## config.mk

```make
export PLATFORM = asap7
export DESIGN_NAME = viterbi_ctrl
export DESIGN_NICKNAME = d
export VERILOG_FILES = /design/src/rtl/viterbi_pkg.sv /design/src/rtl/vctrl_delay.sv /design/src/rtl/viterbi_ctrl.sv
export SDC_FILE = /design/constraint.sdc
export NUM_CORES = 1
export LEC_CHECK = 0
export ABC_AREA = 1
export BUFFER_PORTS_ARGS = -buffer_cell BUFx2_ASAP7_75t_R
export CAP_MARGIN = 25
export CORE_MARGIN = 1.2
export CORE_UTILIZATION = 50
export CORNER = BC
export DETAILED_ROUTE_END_ITERATION = 8
export GPL_ROUTABILITY_DRIVEN = 0
export GPL_TIMING_DRIVEN = 0
export PLACE_DENSITY = 0.72
export SETUP_SLACK_MARGIN = 5.0
export SYNTH_ARGS = -nofsm -noshare
export SYNTH_HDL_FRONTEND = slang
export SYNTH_SLANG_ARGS = --single-unit
```

## constraint.sdc

```tcl
# times in ps, capacitances in fF
create_clock -name clk -period 220 [get_ports clk]
set_input_delay 11 -clock clk [delete_from_list [all_inputs] [get_ports clk]]
set_output_delay 11 -clock clk [all_outputs]
set_load 3 [all_outputs]
```

## src/rtl/viterbi_pkg.sv

```systemverilog
// Shared state type, defaults and address-width helper for the Viterbi
// decoder sequencer.
package viterbi_pkg;

  typedef enum logic [2:0] {IDLE, FILL, FLUSH, TRACE, DONE} vctrl_state_t;

  localparam int DEF_BLK_LEN = 16;
  localparam int DEF_ACS_LAT = 1;

  function automatic int addr_w(input int blk_len);
    return $clog2(blk_len);
  endfunction

endpackage

```

## src/rtl/vctrl_delay.sv

```systemverilog
// Fixed-latency shift register that carries the {valid, addr} write tag
// alongside the ACS pipeline so the survivor write lines up with its data.
module vctrl_delay #(
  parameter int LAT = 1,
  parameter int W   = 5
) (
  input  logic         clk,
  input  logic         rst_n,
  input  logic [W-1:0] i_data,
  output logic [W-1:0] o_data
);

  generate
    if (LAT == 0) begin : g_bypass
      assign o_data = i_data;
    end else begin : g_pipe
      logic [W-1:0] r_stage [LAT];

      always_ff @(posedge clk or negedge rst_n) begin
        if (!rst_n) begin
          for (int i = 0; i < LAT; i++) r_stage[i] <= '0;
        end else begin
          r_stage[0] <= i_data;
          for (int i = 1; i < LAT; i++) r_stage[i] <= r_stage[i-1];
        end
      end

      assign o_data = r_stage[LAT-1];
    end
  endgenerate

endmodule

```

## src/rtl/viterbi_ctrl.sv

```systemverilog
// Block sequencer for the Viterbi decoder: symbol intake, ACS strobes,
// survivor write addressing, then a stallable reverse-order traceback.
module viterbi_ctrl
  import viterbi_pkg::*;
#(
  parameter int  BLK_LEN = DEF_BLK_LEN,
  parameter int  ACS_LAT = DEF_ACS_LAT,
  localparam int ADDR_W  = addr_w(BLK_LEN)
) (
  input  logic              clk,
  input  logic              rst_n,
  input  logic              in_valid,
  output logic              in_ready,
  input  logic [1:0]        rx_pair_in,
  output logic [1:0]        rx_pair,
  output logic              acs_en,
  output logic              acs_init,
  output logic              mem_wr_en,
  output logic [ADDR_W-1:0] mem_wr_addr,
  output logic              mem_rd_en,
  output logic [ADDR_W-1:0] mem_rd_addr,
  output logic              tb_start,
  output logic              dec_valid,
  input  logic              out_ready,
  output logic              blk_done,
  output logic              busy
);

  localparam int CNT_W = ADDR_W + 1;
  localparam int FL_W  = (ACS_LAT > 1) ? $clog2(ACS_LAT) : 1;
  localparam logic [CNT_W-1:0] LAST_WR    = CNT_W'(BLK_LEN - 1);
  localparam logic [FL_W-1:0]  FLUSH_LAST = FL_W'((ACS_LAT > 0) ? ACS_LAT - 1 : 0);

  vctrl_state_t r_state;
  vctrl_state_t w_state_next;

  logic [CNT_W-1:0]  r_wr_cnt;
  logic [CNT_W-1:0]  r_rd_cnt;
  logic [FL_W-1:0]   r_flush_cnt;
  logic [1:0]        r_rx_pair;
  logic              r_acs_en;
  logic              r_acs_init;
  logic [ADDR_W-1:0] r_acs_idx;
  logic              r_tb_start;
  logic              r_dec_valid;
  logic [ADDR_W-1:0] r_rd_addr_hold;

  logic              w_accept;
  logic              w_flush_end;
  logic              w_rd_en;
  logic              w_last_bit;
  logic [ADDR_W:0]   w_wr_tag;

  assign w_accept    = in_valid & in_ready;
  assign w_flush_end = (r_state == FLUSH) && (r_flush_cnt == FLUSH_LAST);

  // The read counter underflows past address 0; its MSB then marks "all reads issued".
  assign w_rd_en    = (r_state == TRACE) & ~r_tb_start & ~r_rd_cnt[ADDR_W]
                    & (~r_dec_valid | out_ready);
  assign w_last_bit = r_dec_valid & out_ready & r_rd_cnt[ADDR_W];

  always_comb begin
    w_state_next = r_state;
    in_ready     = 1'b0;
    busy         = 1'b1;
    blk_done     = 1'b0;
    case (r_state)
      IDLE: begin
        in_ready = 1'b1;
        busy     = 1'b0;
        if (in_valid) w_state_next = FILL;
      end
      FILL: begin
        in_ready = 1'b1;
        if (in_valid && (r_wr_cnt == LAST_WR)) w_state_next = FLUSH;
      end
      FLUSH: begin
        if (w_flush_end) w_state_next = TRACE;
      end
      TRACE: begin
        if (w_last_bit) w_state_next = DONE;
      end
      DONE: begin
        blk_done     = 1'b1;
        w_state_next = IDLE;
      end
      default: w_state_next = IDLE;
    endcase
  end

  always_ff @(posedge clk or negedge rst_n) begin
    if (!rst_n) begin
      r_state        <= IDLE;
      r_wr_cnt       <= '0;
      r_rd_cnt       <= '0;
      r_flush_cnt    <= '0;
      r_rx_pair      <= '0;
      r_acs_en       <= 1'b0;
      r_acs_init     <= 1'b0;
      r_acs_idx      <= '0;
      r_tb_start     <= 1'b0;
      r_dec_valid    <= 1'b0;
      r_rd_addr_hold <= '0;
    end else begin
      r_state    <= w_state_next;
      r_acs_en   <= w_accept;
      r_acs_init <= w_accept & (r_state == IDLE);

      if (w_accept) begin
        r_rx_pair <= rx_pair_in;
        r_acs_idx <= (r_state == IDLE) ? '0 : r_wr_cnt[ADDR_W-1:0];
        r_wr_cnt  <= (r_state == IDLE) ? CNT_W'(1) : r_wr_cnt + 1'b1;
      end

      r_flush_cnt <= (r_state == FLUSH) ? r_flush_cnt + 1'b1 : '0;
      r_tb_start  <= w_flush_end;

      if (w_flush_end) begin
        r_rd_cnt <= CNT_W'(BLK_LEN - 1);
      end else if (w_rd_en) begin
        r_rd_cnt       <= r_rd_cnt - 1'b1;
        r_rd_addr_hold <= r_rd_cnt[ADDR_W-1:0];
      end

      if (w_rd_en) r_dec_valid <= 1'b1;
      else if (out_ready) r_dec_valid <= 1'b0;
    end
  end

  vctrl_delay #(
    .LAT (ACS_LAT),
    .W   (ADDR_W + 1)
  ) u_wr_delay (
    .clk    (clk),
    .rst_n  (rst_n),
    .i_data ({r_acs_en, r_acs_idx}),
    .o_data (w_wr_tag)
  );

  assign mem_wr_en   = w_wr_tag[ADDR_W];
  assign mem_wr_addr = w_wr_tag[ADDR_W-1:0];

  // While stalled the last issued address stays on the bus.
  assign mem_rd_en   = w_rd_en;
  assign mem_rd_addr = w_rd_en ? r_rd_cnt[ADDR_W-1:0] : r_rd_addr_hold;

  assign rx_pair   = r_rx_pair;
  assign acs_en    = r_acs_en;
  assign acs_init  = r_acs_init;
  assign tb_start  = r_tb_start;
  assign dec_valid = r_dec_valid;

endmodule
```

## asap7_excerpts/config.mk

```make
# From asap7/config.mk (excerpt)
# The design's config.mk overrides what is set with ?=.
export DONT_USE_CELLS          = *x1p*_ASAP7* *xp*_ASAP7*
export DONT_USE_CELLS          += SDF* ICG*
export IO_PLACER_H             ?= M4
export IO_PLACER_V             ?= M5
export MIN_ROUTING_LAYER       ?= M2
export MIN_CLK_ROUTING_LAYER   ?= M4
export MAX_ROUTING_LAYER       ?= M7
```

## asap7_excerpts/tech.lef

```lef
# From asap7/lef/asap7_tech_1x_201209.lef (excerpt)
LAYER M2
  TYPE ROUTING ;
  DIRECTION HORIZONTAL ;
  WIDTH 0.018 ;
  PITCH 0.045 0.036 ;
END M2
LAYER M3
  TYPE ROUTING ;
  DIRECTION VERTICAL ;
  PITCH 0.036 ;
  WIDTH 0.018 ;
END M3
LAYER M4
  TYPE ROUTING ;
  DIRECTION HORIZONTAL ;
  PITCH 0.048 ;
  WIDTH 0.024 ;
END M4
LAYER M5
  TYPE ROUTING ;
  DIRECTION VERTICAL ;
  PITCH 0.048 ;
  WIDTH 0.024 ;
END M5
LAYER M6
  TYPE ROUTING ;
  DIRECTION HORIZONTAL ;
  PITCH 0.064 ;
  WIDTH 0.032 ;
END M6
LAYER M7
  TYPE ROUTING ;
  DIRECTION VERTICAL ;
  PITCH 0.064 ;
  WIDTH 0.032 ;
  TYPE ROUTING ;
  DIRECTION VERTICAL ;
END M7
# From asap7/lef/asap7sc7p5t_28_R_1x_220121a.lef (excerpt)
SITE asap7sc7p5t
  CLASS CORE ;
  SIZE 0.054 BY 0.270 ;
END asap7sc7p5t
```

## asap7_excerpts/setRC.tcl

```tcl
# From asap7/setRC.tcl (excerpt)
# kohm/um and fF/um, for estimates until the routed wires are extracted.
set_layer_rc -layer M2 -resistance 4.62311E-02 -capacitance 1.84542E-01
set_layer_rc -layer M3 -resistance 3.63251E-02 -capacitance 1.53955E-01
set_layer_rc -layer M4 -resistance 2.03083E-02 -capacitance 1.89434E-01
set_layer_rc -layer M5 -resistance 1.93005E-02 -capacitance 1.71593E-01
set_layer_rc -layer M6 -resistance 1.18619E-02 -capacitance 1.76146E-01
set_layer_rc -layer M7 -resistance 1.25311E-02 -capacitance 1.47030E-01
set_wire_rc -signal -resistance 3.23151E-02 -capacitance 1.73323E-01
set_wire_rc -clock -resistance 5.13971E-02 -capacitance 1.44549E-01
```

## asap7_excerpts/cells.lib

```liberty
/* Excerpt of the cell library that the flow read, with its values unchanged. Cells: for some kinds
   of gate, the type with the most instances after synthesis of run 1. Some cells of the worst setup
   path after layout of run 1 are included. Delay tables are given for some arcs of that path.
   Further tables are examples, with their first few index points only. All files have the units and
   conditions of the first. Other cells, attributes and tables are omitted. */
/* asap7/lib/NLDM/asap7sc7p5t_AO_RVT_FF_nldm_211120.lib.gz */
library (asap7sc7p5t_AO_RVT_FF_nldm_211120) {
  delay_model : table_lookup;
  capacitive_load_unit (1,ff);
  leakage_power_unit : "1pW";
  time_unit : "1ps";
  voltage_unit : "1V";
  nom_temperature : 0;
  nom_voltage : 0.77;
  operating_conditions (PVT_0P77V_0C) {
    process : 1;
    temperature : 0;
    voltage : 0.77;
  }
  cell (AOI21x1_ASAP7_75t_R) {
    area : 0.11664;
    leakage_power () {
      value : 80.7926;
    }
    pin (Y) {
      direction : output;
      function : "(!A1 * !B) + (!A2 * !B)";
    }
    pin (A1) {
      direction : input;
      capacitance : 1.23979;
    }
    pin (A2) {
      direction : input;
      capacitance : 1.08977;
    }
    pin (B) {
      direction : input;
      capacitance : 1.24162;
    }
  }
}
/* asap7/lib/NLDM/asap7sc7p5t_INVBUF_RVT_FF_nldm_220122.lib.gz */
library (asap7sc7p5t_INVBUF_RVT_FF_nldm_211120) {
  lu_table_template (delay_template_7x7_x1) {
    variable_1 : input_net_transition;
    variable_2 : total_output_net_capacitance;
  }
  cell (BUFx6f_ASAP7_75t_R) {
    area : 0.1458;
    pin (Y) {
      direction : output;
      function : "A";
      timing () {
        related_pin : "A";
        timing_sense : positive_unate;
        timing_type : combinational;
        cell_rise (delay_template_7x7_x1) {
          index_1 ("5, 10, 20, 40, 80, 160, 320");
          index_2 ("2.88, 5.76, 11.52, 23.04, 46.08, 92.16, 184.32");
          values ( \
            "11.1796, 12.8783, 15.8158, 21.211, 31.6714, 52.4367, 93.878", \
            "12.7552, 14.4453, 17.3573, 22.7503, 33.1754, 54.0266, 95.4381", \
            "15.2904, 17.0001, 19.9247, 25.3504, 35.7968, 56.5456, 97.9057", \
            "18.7636, 20.5212, 23.5191, 28.9429, 39.4394, 60.216, 101.649", \
            "23.2679, 25.1298, 28.2278, 33.6601, 44.03, 64.9119, 106.453", \
            "28.7549, 30.8306, 34.1025, 39.6278, 50.11, 70.8639, 112.367", \
            "34.8474, 37.2272, 40.9109, 46.8083, 57.3144, 77.7961, 119.399" \
          );
        }
      }
    }
    pin (A) {
      direction : input;
      capacitance : 1.33316;
    }
  }
  cell (INVx1_ASAP7_75t_R) {
    area : 0.04374;
    leakage_power () {
      value : 32.6162;
    }
    pin (Y) {
      direction : output;
      function : "!A";
    }
    pin (A) {
      direction : input;
      capacitance : 0.683716;
    }
  }
}
/* asap7/lib/NLDM/asap7sc7p5t_SIMPLE_RVT_FF_nldm_211120.lib.gz */
library (asap7sc7p5t_SIMPLE_RVT_FF_nldm_250407) {
  lu_table_template (delay_template_7x7) {
    variable_1 : input_net_transition;
    variable_2 : total_output_net_capacitance;
  }
  cell (NAND2x1_ASAP7_75t_R) {
    area : 0.08748;
    cell_leakage_power : 73.0228;
    leakage_power () {
      value : 73.0228;
    }
    pin (Y) {
      direction : output;
      function : "(!A) + (!B)";
    }
    pin (A) {
      direction : input;
      capacitance : 1.07898;
    }
    pin (B) {
      direction : input;
      capacitance : 1.08055;
    }
  }
  cell (NAND2x2_ASAP7_75t_R) {
    area : 0.1458;
    pin (Y) {
      direction : output;
      function : "(!A) + (!B)";
      timing () {
        related_pin : "A";
        timing_sense : negative_unate;
        timing_type : combinational;
        cell_rise (delay_template_7x7) {
          index_1 ("5, 10, 20, 40, 80, 160, 320");
          index_2 ("1.44, 2.88, 5.76, 11.52, 23.04, 46.08, 92.16");
          values ( \
            "7.70223, 9.71987, 13.6363, 21.3366, 36.6264, 67.135, 128.084", \
            "9.34862, 11.3785, 15.3199, 23.0438, 38.3531, 68.8662, 129.848", \
            "12.2252, 14.6549, 18.7669, 26.515, 41.8539, 72.3806, 133.367", \
            "16.3774, 19.5022, 24.8643, 33.517, 48.88, 79.4439, 140.475", \
            "22.4811, 26.5498, 33.5988, 44.9362, 62.9085, 93.5507, 154.657", \
            "31.7285, 37.1278, 46.3945, 61.2255, 84.9883, 121.485, 183.076", \
            "46.8582, 53.7978, 65.5195, 85.1937, 116.415, 164.683, 238.864" \
          );
        }
      }
    }
    pin (A) {
      direction : input;
      capacitance : 2.09909;
    }
    pin (B) {
      direction : input;
      capacitance : 2.22176;
    }
  }
}
/* asap7/lib/NLDM/asap7sc7p5t_SEQ_RVT_FF_nldm_220123.lib */
library (asap7sc7p5t_SEQ_RVT_FF_nldm_220123) {
  power_lut_template (passive_power_template_7x1) {
    variable_1 : input_transition_time;
  }
  cell (DFFASRHQNx1_ASAP7_75t_R) {
    area : 0.37908;
    leakage_power () {
      value : 190.671;
    }
    pin (QN) {
      direction : output;
      function : "IQN";
    }
    pin (CLK) {
      direction : input;
      capacitance : 0.503152;
      internal_power () {
        when : "(!D * !RESETN * !SETN * !QN)";
        rise_power (passive_power_template_7x1) {
          index_1 ("5, 10, 20");
          values ( \
            "0.3345, 0.32966, 0.324972" \
          );
        }
      }
    }
    pin (D) {
      direction : input;
      capacitance : 0.623429;
    }
    pin (RESETN) {
      direction : input;
      capacitance : 0.802909;
    }
    pin (SETN) {
      direction : input;
      capacitance : 1.16446;
    }
    ff (IQN,IQNN) {
      clear : "!SETN";
      clocked_on : "CLK";
      next_state : "!D";
      preset : "!RESETN";
    }
  }
}
```

Word-level counts from Yosys, hierarchy flattened
Cells that the tools add are included.
{"block": "word_totals", "in_bits": 6, "output_inout_bits": 19, "regBits": 33, "word_cells": 59}
{"block": "classes", "n_eq_ne": 9, "mux": 16, "n_reduce_logical": 7, "bitwise": 12, "addsub": 3}
{"cell": "$mux 5", "n": 3}
{"cell": "$mux 3", "n": 4}
{"cell": "$pmux 3 s4", "n": 1}
{"cell": "$mux 4", "n": 2}
{"cell": "$ne 2x2->1 const B", "n": 4}
{"cell": "$and 1x1->1", "n": 7}
{"cell": "$eq 3x2->1 const B", "n": 2}
{"cell": "$mux 1", "n": 6}
{"cell": "$add 5x1->5 const B", "n": 1}
{"cell": "$eq 5x4->1 const B", "n": 1}
{"cell": "$sub 5x1->5 const B", "n": 1}
{"cell": "$not 1->1", "n": 4}
{"cell": "$reduce_and 4->1", "n": 1}
{"cell": "$reduce_bool 2->1", "n": 2}
{"cell": "$eq 3x1->1 const B", "n": 1}
{"cell": "$eq 3x3->1 const B", "n": 1}
{"cell": "$logic_not 3->1", "n": 1}
{"cell": "$logic_and 1x1->1", "n": 2}
{"cell": "$reduce_or 2->1", "n": 1}
{"cell": "$add 1x1->1 const B", "n": 1}
{"cell": "$or 1x1->1", "n": 1}

Logic depth before layout (Yosys ltp)
Gate-level depths: netlist of run 1.
{"block": "depth", "depth_word": 6, "ltp_mapped": 7, "depth_no_buf": 6}

Hierarchy
Synthesis of run 1 repeated with hierarchy kept, for this count alone.
{"block": "hier_totals", "cells_unflattened": 159, "hier_area_um2": 24.086}
{"mod": "viterbi_ctrl", "n_inst": 1, "cells_per_inst": 148, "seq_area_each_um2": 10.235, "area_per_inst_um2": 21.783}
{"mod": "vctrl_delay", "n_inst": 1, "cells_per_inst": 11, "seq_area_each_um2": 1.895, "area_per_inst_um2": 2.304}

Worst setup path before layout of run 1
Ideal clock, no wire load.
{"block": "synth_timing", "path_kind": "register -> register", "from": "register r_state[0]", "to": "register r_rd_cnt[3]", "setup_slack_ps": 50.7, "stages_incl_launch_ff": 7, "period_less_slack_ps": 169.3, "path_buffers": 1, "t_arrival_ps": 154.3, "t_required_ps": 205.0, "setup_time_ps": 15.0, "path_cell_list": "DFFASRHQNx1 > NOR3x2 > NAND2x2 > BUFx6f > AND2x4 > NAND2x1 > OAI21x1"}
{"block": "synth_between", "elab_chain_len": 5, "word_cells_on_any_way": 8, "classes_between": "eq/ne (2); mux (1); bitwise (3); reduce/logical (2)"}
{"element": "start, declared", "line": "viterbi_ctrl.sv:34", "rtl": "vctrl_state_t r_state;"}
{"element": "start signal, assigned", "line": "viterbi_ctrl.sv:105", "rtl": "r_state <= w_state_next;"}
{"element": "$eq 3x2->1", "line": "viterbi_ctrl.sv:58", "rtl": "assign w_rd_en = (r_state == TRACE) & ~r_tb_start & ~r_rd_cnt[ADDR_W]"}
{"element": "$and 1x1->1 (2 in series)", "line": "viterbi_ctrl.sv:58"}
{"element": "$and 1x1->1", "line": "viterbi_ctrl.sv:59", "rtl": "& (~r_dec_valid | out_ready);"}
{"element": "$reduce_bool 2->1 (no line)"}
{"element": "end signal, assigned", "line": "viterbi_ctrl.sv:119", "rtl": "r_rd_cnt <= CNT_W'(BLK_LEN - 1);"}
{"element": "end signal, assigned", "line": "viterbi_ctrl.sv:121", "rtl": "r_rd_cnt <= r_rd_cnt - 1'b1;"}
{"element": "end, declared", "line": "viterbi_ctrl.sv:38", "rtl": "logic [CNT_W-1:0] r_rd_cnt;"}
Several ways; a longest one is shown, not always the timed one.
A chain may end at the register's enable or synchronous reset.

Worst setup path in the final report of run 1
{"block": "layout_timing", "from": "register r_rd_cnt[4]", "to": "output port mem_rd_addr[3]"}
{"block": "layout_between", "elab_chain_len": 4}
{"element": "$not 1->1", "line": "viterbi_ctrl.sv:58"}
{"element": "$and 1x1->1", "line": "viterbi_ctrl.sv:58"}
{"element": "$and 1x1->1", "line": "viterbi_ctrl.sv:59"}
{"element": "$mux 4"}
{"element": "end, declared", "line": "viterbi_ctrl.sv:21", "rtl": "output logic [ADDR_W-1:0] mem_rd_addr,"}
Every way passes these cells.

The excerpt's cells in the synthesized netlist of run 1
{"cell_type": "DFFASRHQNx1", "n": 32, "area_um2": 12.131}
{"cell_type": "INVx1", "n": 27, "area_um2": 1.181}
{"cell_type": "AOI21x1", "n": 13, "area_um2": 1.516}
{"cell_type": "NAND2x1", "n": 12, "area_um2": 1.050}
{"cell_type": "BUFx6f", "n": 3, "area_um2": 0.437}
{"cell_type": "NAND2x2", "n": 3, "area_um2": 0.437}
{"cell_type": "types not in the excerpt (17)", "n": 63, "area_um2": 6.561}
{"cell_type": "total", "n": 153, "area_um2": 23.313}

Slew, load and delay along the final worst setup path of run 1
With extracted wires. A load is pins plus wire; the timer also models wire resistance, so a delay can differ from the table's value at that load.
{"block": "layout_launch", "path_kind": "register -> output", "launch_clk_at_ps": 37.0}
{"cell_type": "DFFASRHQNx1", "arc": "CLK->QN", "edges": "rise->fall", "wire_delay_in_ps": 0.0, "input_slew_ps": 23.2, "load_cap_fF": 2.67, "cell_delay_ps": 50.7}
{"cell_type": "NAND2x1", "arc": "B->Y", "edges": "fall->rise", "wire_delay_in_ps": 0.2, "input_slew_ps": 26.1, "load_cap_fF": 1.38, "cell_delay_ps": 13.8}
{"cell_type": "AOI21x1", "arc": "B->Y", "edges": "rise->fall", "wire_delay_in_ps": 0.1, "input_slew_ps": 16.3, "load_cap_fF": 3.71, "cell_delay_ps": 14.0}
{"cell_type": "NAND2x2", "arc": "A->Y", "edges": "fall->rise", "wire_delay_in_ps": 0.5, "input_slew_ps": 22.4, "load_cap_fF": 2.86, "cell_delay_ps": 15.2}
{"cell_type": "BUFx6f", "arc": "A->Y", "edges": "rise->rise", "wire_delay_in_ps": 0.1, "input_slew_ps": 16.6, "load_cap_fF": 13.31, "cell_delay_ps": 19.2}
{"cell_type": "NOR2x2", "arc": "B->Y", "edges": "rise->fall", "wire_delay_in_ps": 1.7, "input_slew_ps": 18.6, "load_cap_fF": 3.96, "cell_delay_ps": 12.6}
{"cell_type": "AOI21x1", "arc": "B->Y", "edges": "fall->rise", "wire_delay_in_ps": 0.4, "input_slew_ps": 19.2, "load_cap_fF": 0.60, "cell_delay_ps": 10.8}
{"cell_type": "BUFx2", "arc": "A->Y", "edges": "rise->rise", "wire_delay_in_ps": 0.0, "input_slew_ps": 12.4, "load_cap_fF": 3.21, "cell_delay_ps": 17.6}
{"block": "layout_path_end", "t_arrival_ps": 194.3, "t_required_ps": 209.0, "setup_slack_ps": 14.7}

==> results.json, run 1 <==
{
  "outcome": "complete, no violations",
  "vdd_drop_max_mv": 2.88,
  "grt_start_max_net_pins": 29,
  "dr.pass1.iters": 2,
  "path_clk_slew_ps": 23,
  "synth-seq-area-share_pct": 52.0,
  "drt-vias-per-instance": 5.41,
  "ys_warn_count": 1,
  "rsz0062_at_grt": "no",
  "final_cells": 282,
  "ys_ff_latch": 32,
  "num_rows": 24,
  "gr-total-overflow": 0,
  "power_density_mw_per_mm2": 10200,
  "route.m3.wl_um": 205,
  "drc": 0,
  "drtIter0Drc": 18,
  "coreArea_um2": 43.7,
  "layout_setup_ws_ps": 14.7,
  "cp_slowest_cell": "DFFASRHQNx1",
  "synthArstFlopShare_pct": 100,
  "area_delta_synth_final_pct": 28.5,
  "finalHoldViolations": 0,
  "syn_inst": 153,
  "cts_max_path_buffers": 2,
  "grtUsageTotal_pct": 5.90,
  "synth-main-ff-cell": "DFFASRHQNx1",
  "die_h_um": 9.23,
  "n_antenna_cell": 0,
  "busiest_layer": "M3",
  "period_share_pct": 93.3,
  "drive_above_1_share_pct": 31.2,
  "cp-end-kind": "primary output",
  "start_util_pct": 53.3,
  "wl_per_cell_um": 1.34,
  "power_mw": 0.306,
  "hpwl_um": 280,
  "cts_tree": "done",
  "worst_clock_skew_ps": 3.09,
  "worst-endpoint-required_ps": 209,
  "avgSynthCellArea_um2": 0.152,
  "io_buffers": 24,
  "fmax_mhz": 4870,
  "num-fill-cells": 220,
  "r2r_start": "r_state[0]",
  "use_m3_pct": 12.8,
  "final_area_um2": 30.0,
  "slew_violations": 0,
  "routed_wl_um": 378,
  "cpMostUsedCell": "AOI21x1",
  "r2r_cells": 7,
  "dp_slack_ps": 32.1,
  "worst_pin_slew_ps": 91.7,
  "layout_min_cycle_time_ps": 205,
  "crit_chain": "NAND2x1 -> AOI21x1 -> NAND2x2 -> BUFx6f -> NOR2x2 -> AOI21x1 -> BUFx2",
  "htreeDepth": 2,
  "cp_data_arrival_time_ps": 194,
  "vias": 1525,
  "ys_types": 23,
  "use_m4_pct": 1.79,
  "cts.sinks": 32,
  "die_x_um": 9.23,
  "io-pin-count": 25,
  "ant_nets": 0,
  "nets": 239,
  "whs_ps": 6.54,
  "rrSetupSlack_ps": 42,
  "synth_area_um2": 23.3,
  "die_area_um2": 85.2,
  "grt_pass1_vias": 1499,
  "worst_setup_path_start_kind": "register",
  "critPathMaxStageDelay_ps": 51,
  "dr_wl_m4_um": 22,
  "wl_m2_um": 134,
  "leakagePower_nw": 17.8,
  "maxSlewHeadroom_pct": 71.4,
  "crit-reg2reg-capture": "r_rd_cnt[3]",
  "clockRootBuffer": "BUFx2",
  "gr-usage-m2_pct": 12.0,
  "hold_path_class": "in -> async",
  "utilization_pct": 68.5,
  "setup_violations": 0,
  "cts_inserted_buffers": 5,
  "grt_pass1_wl_um": 662,
  "clock_latency_ps": 37,
  "maxCapViolations": 0,
  "worst-setup-path-type": "reg -> out",
  "dpl_cell_area_um2": 27.8,
  "dp_cells": 256,
  "fin_setup_tns_ps": 0,
  "crit_fanout": 10
}
-- metal layers --
layer	up-vias	share of wire (%)
M1	603	-
M2	842	35
M3	59	54
M4	21	5.8
M5	0	3.7
M6	0	0
M7	-	0
-- state kept, by name, indices dropped and copies added, names as in the netlist --
signal and cells:
r_rd_cnt 5, r_wr_cnt 5, u_wr_delay.o_data 5, r_acs_idx 4, r_rd_addr_hold 4, r_state 3
rx_pair 2, acs_en 1, acs_init 1, dec_valid 1, r_flush_cnt 1
-- cell usage in the layout (no fill, tap or decap), types with 3 or more instances in the layout --
cell / netlist / layout
NAND2x1: 12 / 12
AND2x2: 3 / 3
INVx4: 2 / 3
AOI21x1: 13 / 13
BUFx3: 0 / 9
INVx2: 3 / 3
NAND2x2: 3 / 3
BUFx2: 0 / 39
DFFASRHQNx1: 32 / 32
OAI21x1: 9 / 9
INVx1: 27 / 27
AND3x1: 11 / 11
TIEHIx1: 1 / 32
NOR2x1: 9 / 9
AO21x1: 13 / 13
BUFx6f: 3 / 3
-- layout make-up --
type	instances	area, um^2	area share [%]
Buffer	3	0.437	1.46
Clock inverter	1	0.0875	0.292
Clock buffer	7	0.612	2.04
Multi-Input combinational cell	85	9.17	30.6
Sequential cell	32	12.1	40.5
Tie cell	32	1.40	4.67
Tap cell	48	1.40	4.67
Inverter	32	1.53	5.11
Timing Repair Buffer	42	3.19	10.7
-- report_power, final --
| part | leakage (nW) | switching, mW | internal (mW) |
|---|---|---|---|
| Sequential | 3.71 | 0 | 0.153 |
| Combinational | 13.6 | 0.0120 | 0.00435 |
| Clock | 0.478 | 0.0762 | 0.0596 |
| Total | 17.8 | 0.0881 | 0.217 |
-- worst max path at each step --
stage	from	to
2_1_floorplan	r_state[0]	r_rd_cnt[3]
3_3_place_gp	r_state[0]	mem_rd_addr[3]
3_5_place_dp	r_state[0]	mem_rd_addr[3]
4_1_cts	r_rd_cnt[4]	mem_rd_addr[3]
5_1_grt	r_rd_cnt[4]	mem_rd_addr[3]
6_report	r_rd_cnt[4]	mem_rd_addr[3]
-- what timing repair did --
action / 4_1_cts / 5_1_grt
endpoints found under the setup margin: 4 / 1
pin swaps: 0 / 3
gates resized for setup: 0 / 0
hold buffers: 9 / 0
setup buffers: 3 / 6
hold endpoints to repair: 39 / 0
-- cells in the mapped netlist, types with 2 or more instances --
library cell  number  share of area, %
AND2x2             3               1.1
AND3x1            11               4.1
AO21x1            13               4.9
AOI21x1           13               6.5
BUFx6f             3               1.9
DFFASRHQNx1       32                52
INVx1             27               5.1
INVx2              3              0.75
INVx4              2              0.75
NAND2x1           12               4.5
NAND2x2            3               1.9
NAND3x1            2               1.4
NOR2x1             9               3.4
NOR2x2             2               1.3
OAI21x1            9               4.5
XOR2x2             2               1.4
-- worst max-delay path: cells and delay by family (launching register included) --
family,cells,cell delay [ps]
simple gates,3,42
flops,1,51
compound gates,2,25
buf+inv,2,37
-- cells by family (layout without fill, tap and decap cells) --
logic type / Yosys count / in the layout / share of synthesized area [%]
AND/OR/NAND/NOR: 45 / 45 / 20.2
other: 1 / 32 / 0.188
AO/OA/AOI/OAI: 38 / 38 / 17.8
buffers and inverters: 35 / 85 / 8.44
XOR/XNOR: 2 / 2 / 1.38
flip-flops: 32 / 32 / 52.0
No activity file was read; power rests on OpenSTA's default activity.
==> inputs of run 2 (changes only) <==
Settings changed: HOLD_SLACK_MARGIN from default to 3.0, RECOVER_POWER from default to 100.
==> results.json, run 2 (synthesis results as in run 1) <==
{
  "cts_tree": "done",
  "power_density_mw_per_mm2": 10300,
  "drc": 0,
  "area_delta_synth_final_pct": 27.4,
  "leakagePower_nw": 17.2,
  "outcome": "complete, no violations",
  "ant_nets": 0,
  "cp-end-kind": "primary output",
  "utilization_pct": 67.9,
  "worst-endpoint-required_ps": 209,
  "io_buffers": 24,
  "vdd_drop_max_mv": 2.87,
  "cts_resized": 0,
  "drtIter0Drc": 12,
  "final_common_cell": "BUFx2",
  "rsz0062_at_grt": "no",
  "cts.sinks": 32,
  "grt_pass1_vias": 1512,
  "period_share_pct": 93.7,
  "crit_cells": 7,
  "critPathTopFamily": "buffers and inverters",
  "slew_violations": 0,
  "grtUsageTotal_pct": 5.99,
  "crit_fanout": 10,
  "cts_inserted_buffers": 5,
  "drive_above_1_share_pct": 28.9,
  "wl_m2_um": 135,
  "cts_max_path_buffers": 2,
  "route.m3.wl_um": 213,
  "n_antenna_cell": 0,
  "worst_pin_slew_ps": 71.8,
  "grt_pass1_wl_um": 669,
  "cp_data_arrival_time_ps": 195,
  "hold_path_class": "in -> async",
  "path_buf_inv": 3,
  "worst_clock_skew_ps": 3.20,
  "hpwl_um": 280,
  "r2r_cells": 7,
  "coreArea_um2": 43.7,
  "gr-total-overflow": 0,
  "num_rows": 24,
  "io-pin-count": 25,
  "routed_wl_um": 385,
  "wl_per_cell_um": 1.36,
  "drt-vias-per-instance": 5.40,
  "htreeDepth": 2,
  "worst_setup_path_start_kind": "register",
  "dr.pass1.iters": 2,
  "highest_layer": "M5",
  "grt_start_max_net_pins": 23,
  "finalHoldViolations": 0,
  "vias": 1528,
  "worst-setup-path-type": "reg -> out",
  "final_cell_mix": "BUFx2, DFFASRHQNx1, TIEHIx1",
  "clockRootBuffer": "BUFx2",
  "fmax_mhz": 4850,
  "clock_latency_ps": 37,
  "maxSlewHeadroom_pct": 77.6,
  "path_clk_slew_ps": 23,
  "die_area_um2": 85.2,
  "critPathMaxStageDelay_ps": 45,
  "maxCapViolations": 0,
  "start_util_pct": 53.3,
  "nets": 240,
  "die_h_um": 9.23,
  "setup_violations": 0,
  "fin_setup_tns_ps": 0,
  "die_x_um": 9.23,
  "cp_slowest_cell": "DFFASRHQNx1",
  "dr_wl_m4_um": 21,
  "layout_min_cycle_time_ps": 206,
  "crit_chain": "INVx1 -> NOR3x2 -> NAND2x2 -> BUFx6f -> NOR2x2 -> AOI21x1 -> BUFx2"
}
[run 2: timing repair]
item                                    4_1_cts  5_1_grt
hold buffers                                 10        0
endpoints found under the setup margin        4        1
setup buffers                                 3        6
pin swaps                                     0        3
endpoints found under the hold margin        39        0
[run 2: worst paths after layout]
path / slack [ps] / to / startpoint
hold / removal: 8 / r_wr_cnt[2] / rst_n
setup / recovery: 14 / mem_rd_addr[3] / r_state[2]
max in group asynchronous: 155 / r_acs_idx[2] / rst_n
setup reg to reg: 23 / r_rd_cnt[1] / r_state[0]
min in group clk: 8 / dec_valid / out_ready
hold reg to reg: 33 / u_wr_delay.o_data[4] / acs_en
[run 2: layout make-up]
type / count / area, um^2
Tie cell: 32 / 1.40
Sequential cell: 32 / 12.1
Multi-Input combinational cell: 85 / 9.05
Fill cell: 238 / 14.0
Buffer: 3 / 0.365
Clock buffer: 7 / 0.612
Clock inverter: 1 / 0.0875
Timing Repair Buffer: 43 / 3.21
Inverter: 32 / 1.44
Tap cell: 48 / 1.40
[run 2: per-layer routing]
layer	vias up	global-route usage, %
M1	605	-
M2	842	11.7
M3	60	13.4
M4	21	1.79
M5	0	1.96
M6	0	0
M7	-	0
[run 2: power breakdown]
part	total (mW)	internal [mW]	switching, mW
clock network	0.136	0.0596	0.0766
registers	0.153	0.153	0
logic	0.0168	0.00464	0.0121
total	0.306	0.218	0.0887
[run 2: per-stage QoR]
stage | std cells | cell area [um^2] | hold slack [ps] | total power [mW] | worst slack (ps)
final | 283 | 29.7 | 7.66 | 0.306 | 14.0
after global routing | 283 | 29.7 | 6.71 | 0.317 | 3.97
after CTS | 277 | 29.5 | 6.41 | 0.307 | 6.43
after detailed placement | 256 | 27.8 | 26.3 | 0.171 | 32.1
after global placement | 256 | 27.8 | 26.0 | 0.171 | 34.1
after floorplan | 184 | 24.7 | -5.90 | 0.164 | 50.7
[run 2: tightest hold or removal path, stage by stage]
cell and delay [ps]:
BUFx2 10, BUFx2 12, BUFx2 12, BUFx2 23
==> inputs of run 3 (changes only) <==
Clock period 220 ps to 190 ps, I/O delays scaled along.
==> results.json, run 3 (synthesis results as in run 1) <==
{
  "outcome": "finished with violations",
  "violations": "setup timing",
  "drt-vias-per-instance": 5.51,
  "p_clk_share_pct": 44.6,
  "worst_pin_slew_ps": 104,
  "fin_setup_tns_ps": -2.40,
  "hold_path_class": "in -> reg",
  "clockRootBuffer": "BUFx2",
  "worst-endpoint-required_ps": 181,
  "layout_setup_ws_ps": -1.38,
  "grt_pass1_wl_um": 705,
  "cts_max_path_buffers": 2,
  "cp_data_arrival_time_ps": 182,
  "grt_start_max_net_pins": 33,
  "drtIter0Drc": 37,
  "area_delta_synth_final_pct": 33.9,
  "worst_clock_skew_ps": 3.30,
  "htreeDepth": 2,
  "setup_violations": 3,
  "gr-total-overflow": 0,
  "num_rows": 24,
  "route.m3.wl_um": 222,
  "maxSlewHeadroom_pct": 67.4,
  "rrSetupSlack_ps": 5,
  "dp_slack_ps": 3.60,
  "worst_setup_path_start_kind": "register",
  "fmax_mhz": 5230,
  "drive_above_1_share_pct": 34.4,
  "dpl_cell_area_um2": 27.8,
  "start_util_pct": 53.3,
  "r2r_start": "r_state[1]",
  "hp-start": "out_ready",
  "wl_m2_um": 139,
  "final_common_cell": "BUFx2",
  "wl_per_cell_um": 1.39,
  "cts.sinks": 32,
  "crit_fanout": 4,
  "power_switching_mw": 0.103,
  "grtUsageTotal_pct": 6.27,
  "drc": 0,
  "vias": 1609,
  "final_area_um2": 31.2,
  "n_antenna_cell": 0,
  "leakagePower_nw": 20.2,
  "power_density_mw_per_mm2": 11400,
  "whs_ps": 5.24,
  "vdd_drop_max_mv": 3.32,
  "die_area_um2": 85.2,
  "slew_violations": 0,
  "crit-reg2reg-capture": "r_acs_idx[1]",
  "period_share_pct": 101,
  "final_cell_mix": "BUFx2, DFFASRHQNx1, TIEHIx1",
  "cp-end-kind": "primary output",
  "maxCapViolations": 0,
  "clock_latency_ps": 38,
  "rsz0062_at_grt": "yes",
  "cts_tree": "done",
  "ant_nets": 0,
  "power_mw": 0.354,
  "finalHoldViolations": 0,
  "seqPwrFrac_pct": 50.2,
  "switching_share_pct": 29.0,
  "io_buffers": 24,
  "die_h_um": 9.23,
  "cts_inserted_buffers": 5,
  "routed_wl_um": 405,
  "coreArea_um2": 43.7,
  "io-pin-count": 25,
  "pwr-share-comb_pct": 5.2,
  "grt_pass1_vias": 1581,
  "hpwl_um": 280,
  "die_x_um": 9.23,
  "dr.pass1.iters": 3,
  "layout_min_cycle_time_ps": 191,
  "hold_end": "dec_valid",
  "nets": 249,
  "worst-setup-path-type": "reg -> out",
  "r2r_cells": 6,
  "path_clk_slew_ps": 23,
  "hold_path_depth": 4,
  "p_int_mw": 0.251,
  "dr_wl_m4_um": 27
}
-- run 3: cell count changes in the layout (fill, tap and decap cells not counted), moves of 3 or more --
cell	delta
BUFx2	-11
BUFx3	+15
BUFx6f	+4
INVx1	-5
INVx2	+3
-- run 3: worst max-delay path by stage --
stage | from | to
floorplan | r_state[0] | r_rd_cnt[3]
global placement | r_state[0] | mem_rd_addr[3]
detailed placement | r_state[0] | mem_rd_addr[3]
CTS | r_state[2] | mem_rd_addr[0]
global route | r_state[2] | mem_rd_addr[0]
finish | r_state[2] | mem_rd_addr[0]
-- run 3: worst max-delay path, stage by stage (launching register included) --
cell and delay [ps]:
DFFASRHQNx1 49, INVx2 13, NOR3x2 13, BUFx6f 17, AND3x4 23, AOI21x1 10
BUFx3 16
-- run 3: what timing repair did --
item | CTS | global route
cloned | 0 | 0
gates resized for setup | 8 | 7
setup endpoints to repair | 6 | 6
pin swaps | 4 | 6
hold buffers | 8 | 0
hold endpoints to repair | 39 | 0
setup buffers | 16 | 4
-- run 3: cell type report --
| type | instances | area [um^2] |
|---|---|---|
| multi-input cells | 85 | 9.23 |
| clock inverters | 1 | 0.0875 |
| plain buffers | 3 | 0.365 |
| flip-flops and latches | 32 | 12.1 |
| well taps | 48 | 1.40 |
| tie cells | 32 | 1.40 |
| repair buffers | 52 | 4.42 |
| clock buffers | 7 | 0.612 |
| fillers | 233 | 12.5 |
| inverters | 32 | 1.57 |
-- run 3: per-layer routing --
layer	part of all wire (%)	vias to the layer above	global-route usage, %
M1	-	623	-
M2	34	892	12.4
M3	55	73	13.9
M4	6.7	21	1.98
M5	3.7	0	1.96
M6	0	0	0
M7	0	-	0
-- run 3: power groups by stage --
stage          sequential [mW]  combinational, mW  clock [mW]
4_1_cts                  0.178             0.0182       0.159
3_3_place_gp             0.184             0.0144           0
6_report                 0.178             0.0185       0.158
5_1_grt                  0.178             0.0200       0.169
3_5_place_dp             0.184             0.0146           0
2_1_floorplan            0.184            0.00644           0
-- run 3: through the flow --
step / cells / utilization (%)
after floorplan: 184 / -
final: 292 / 71.4
after global routing: 292 / 71.4
after global placement: 256 / 63.6
after detailed placement: 256 / 63.6
after CTS: 288 / 70.5
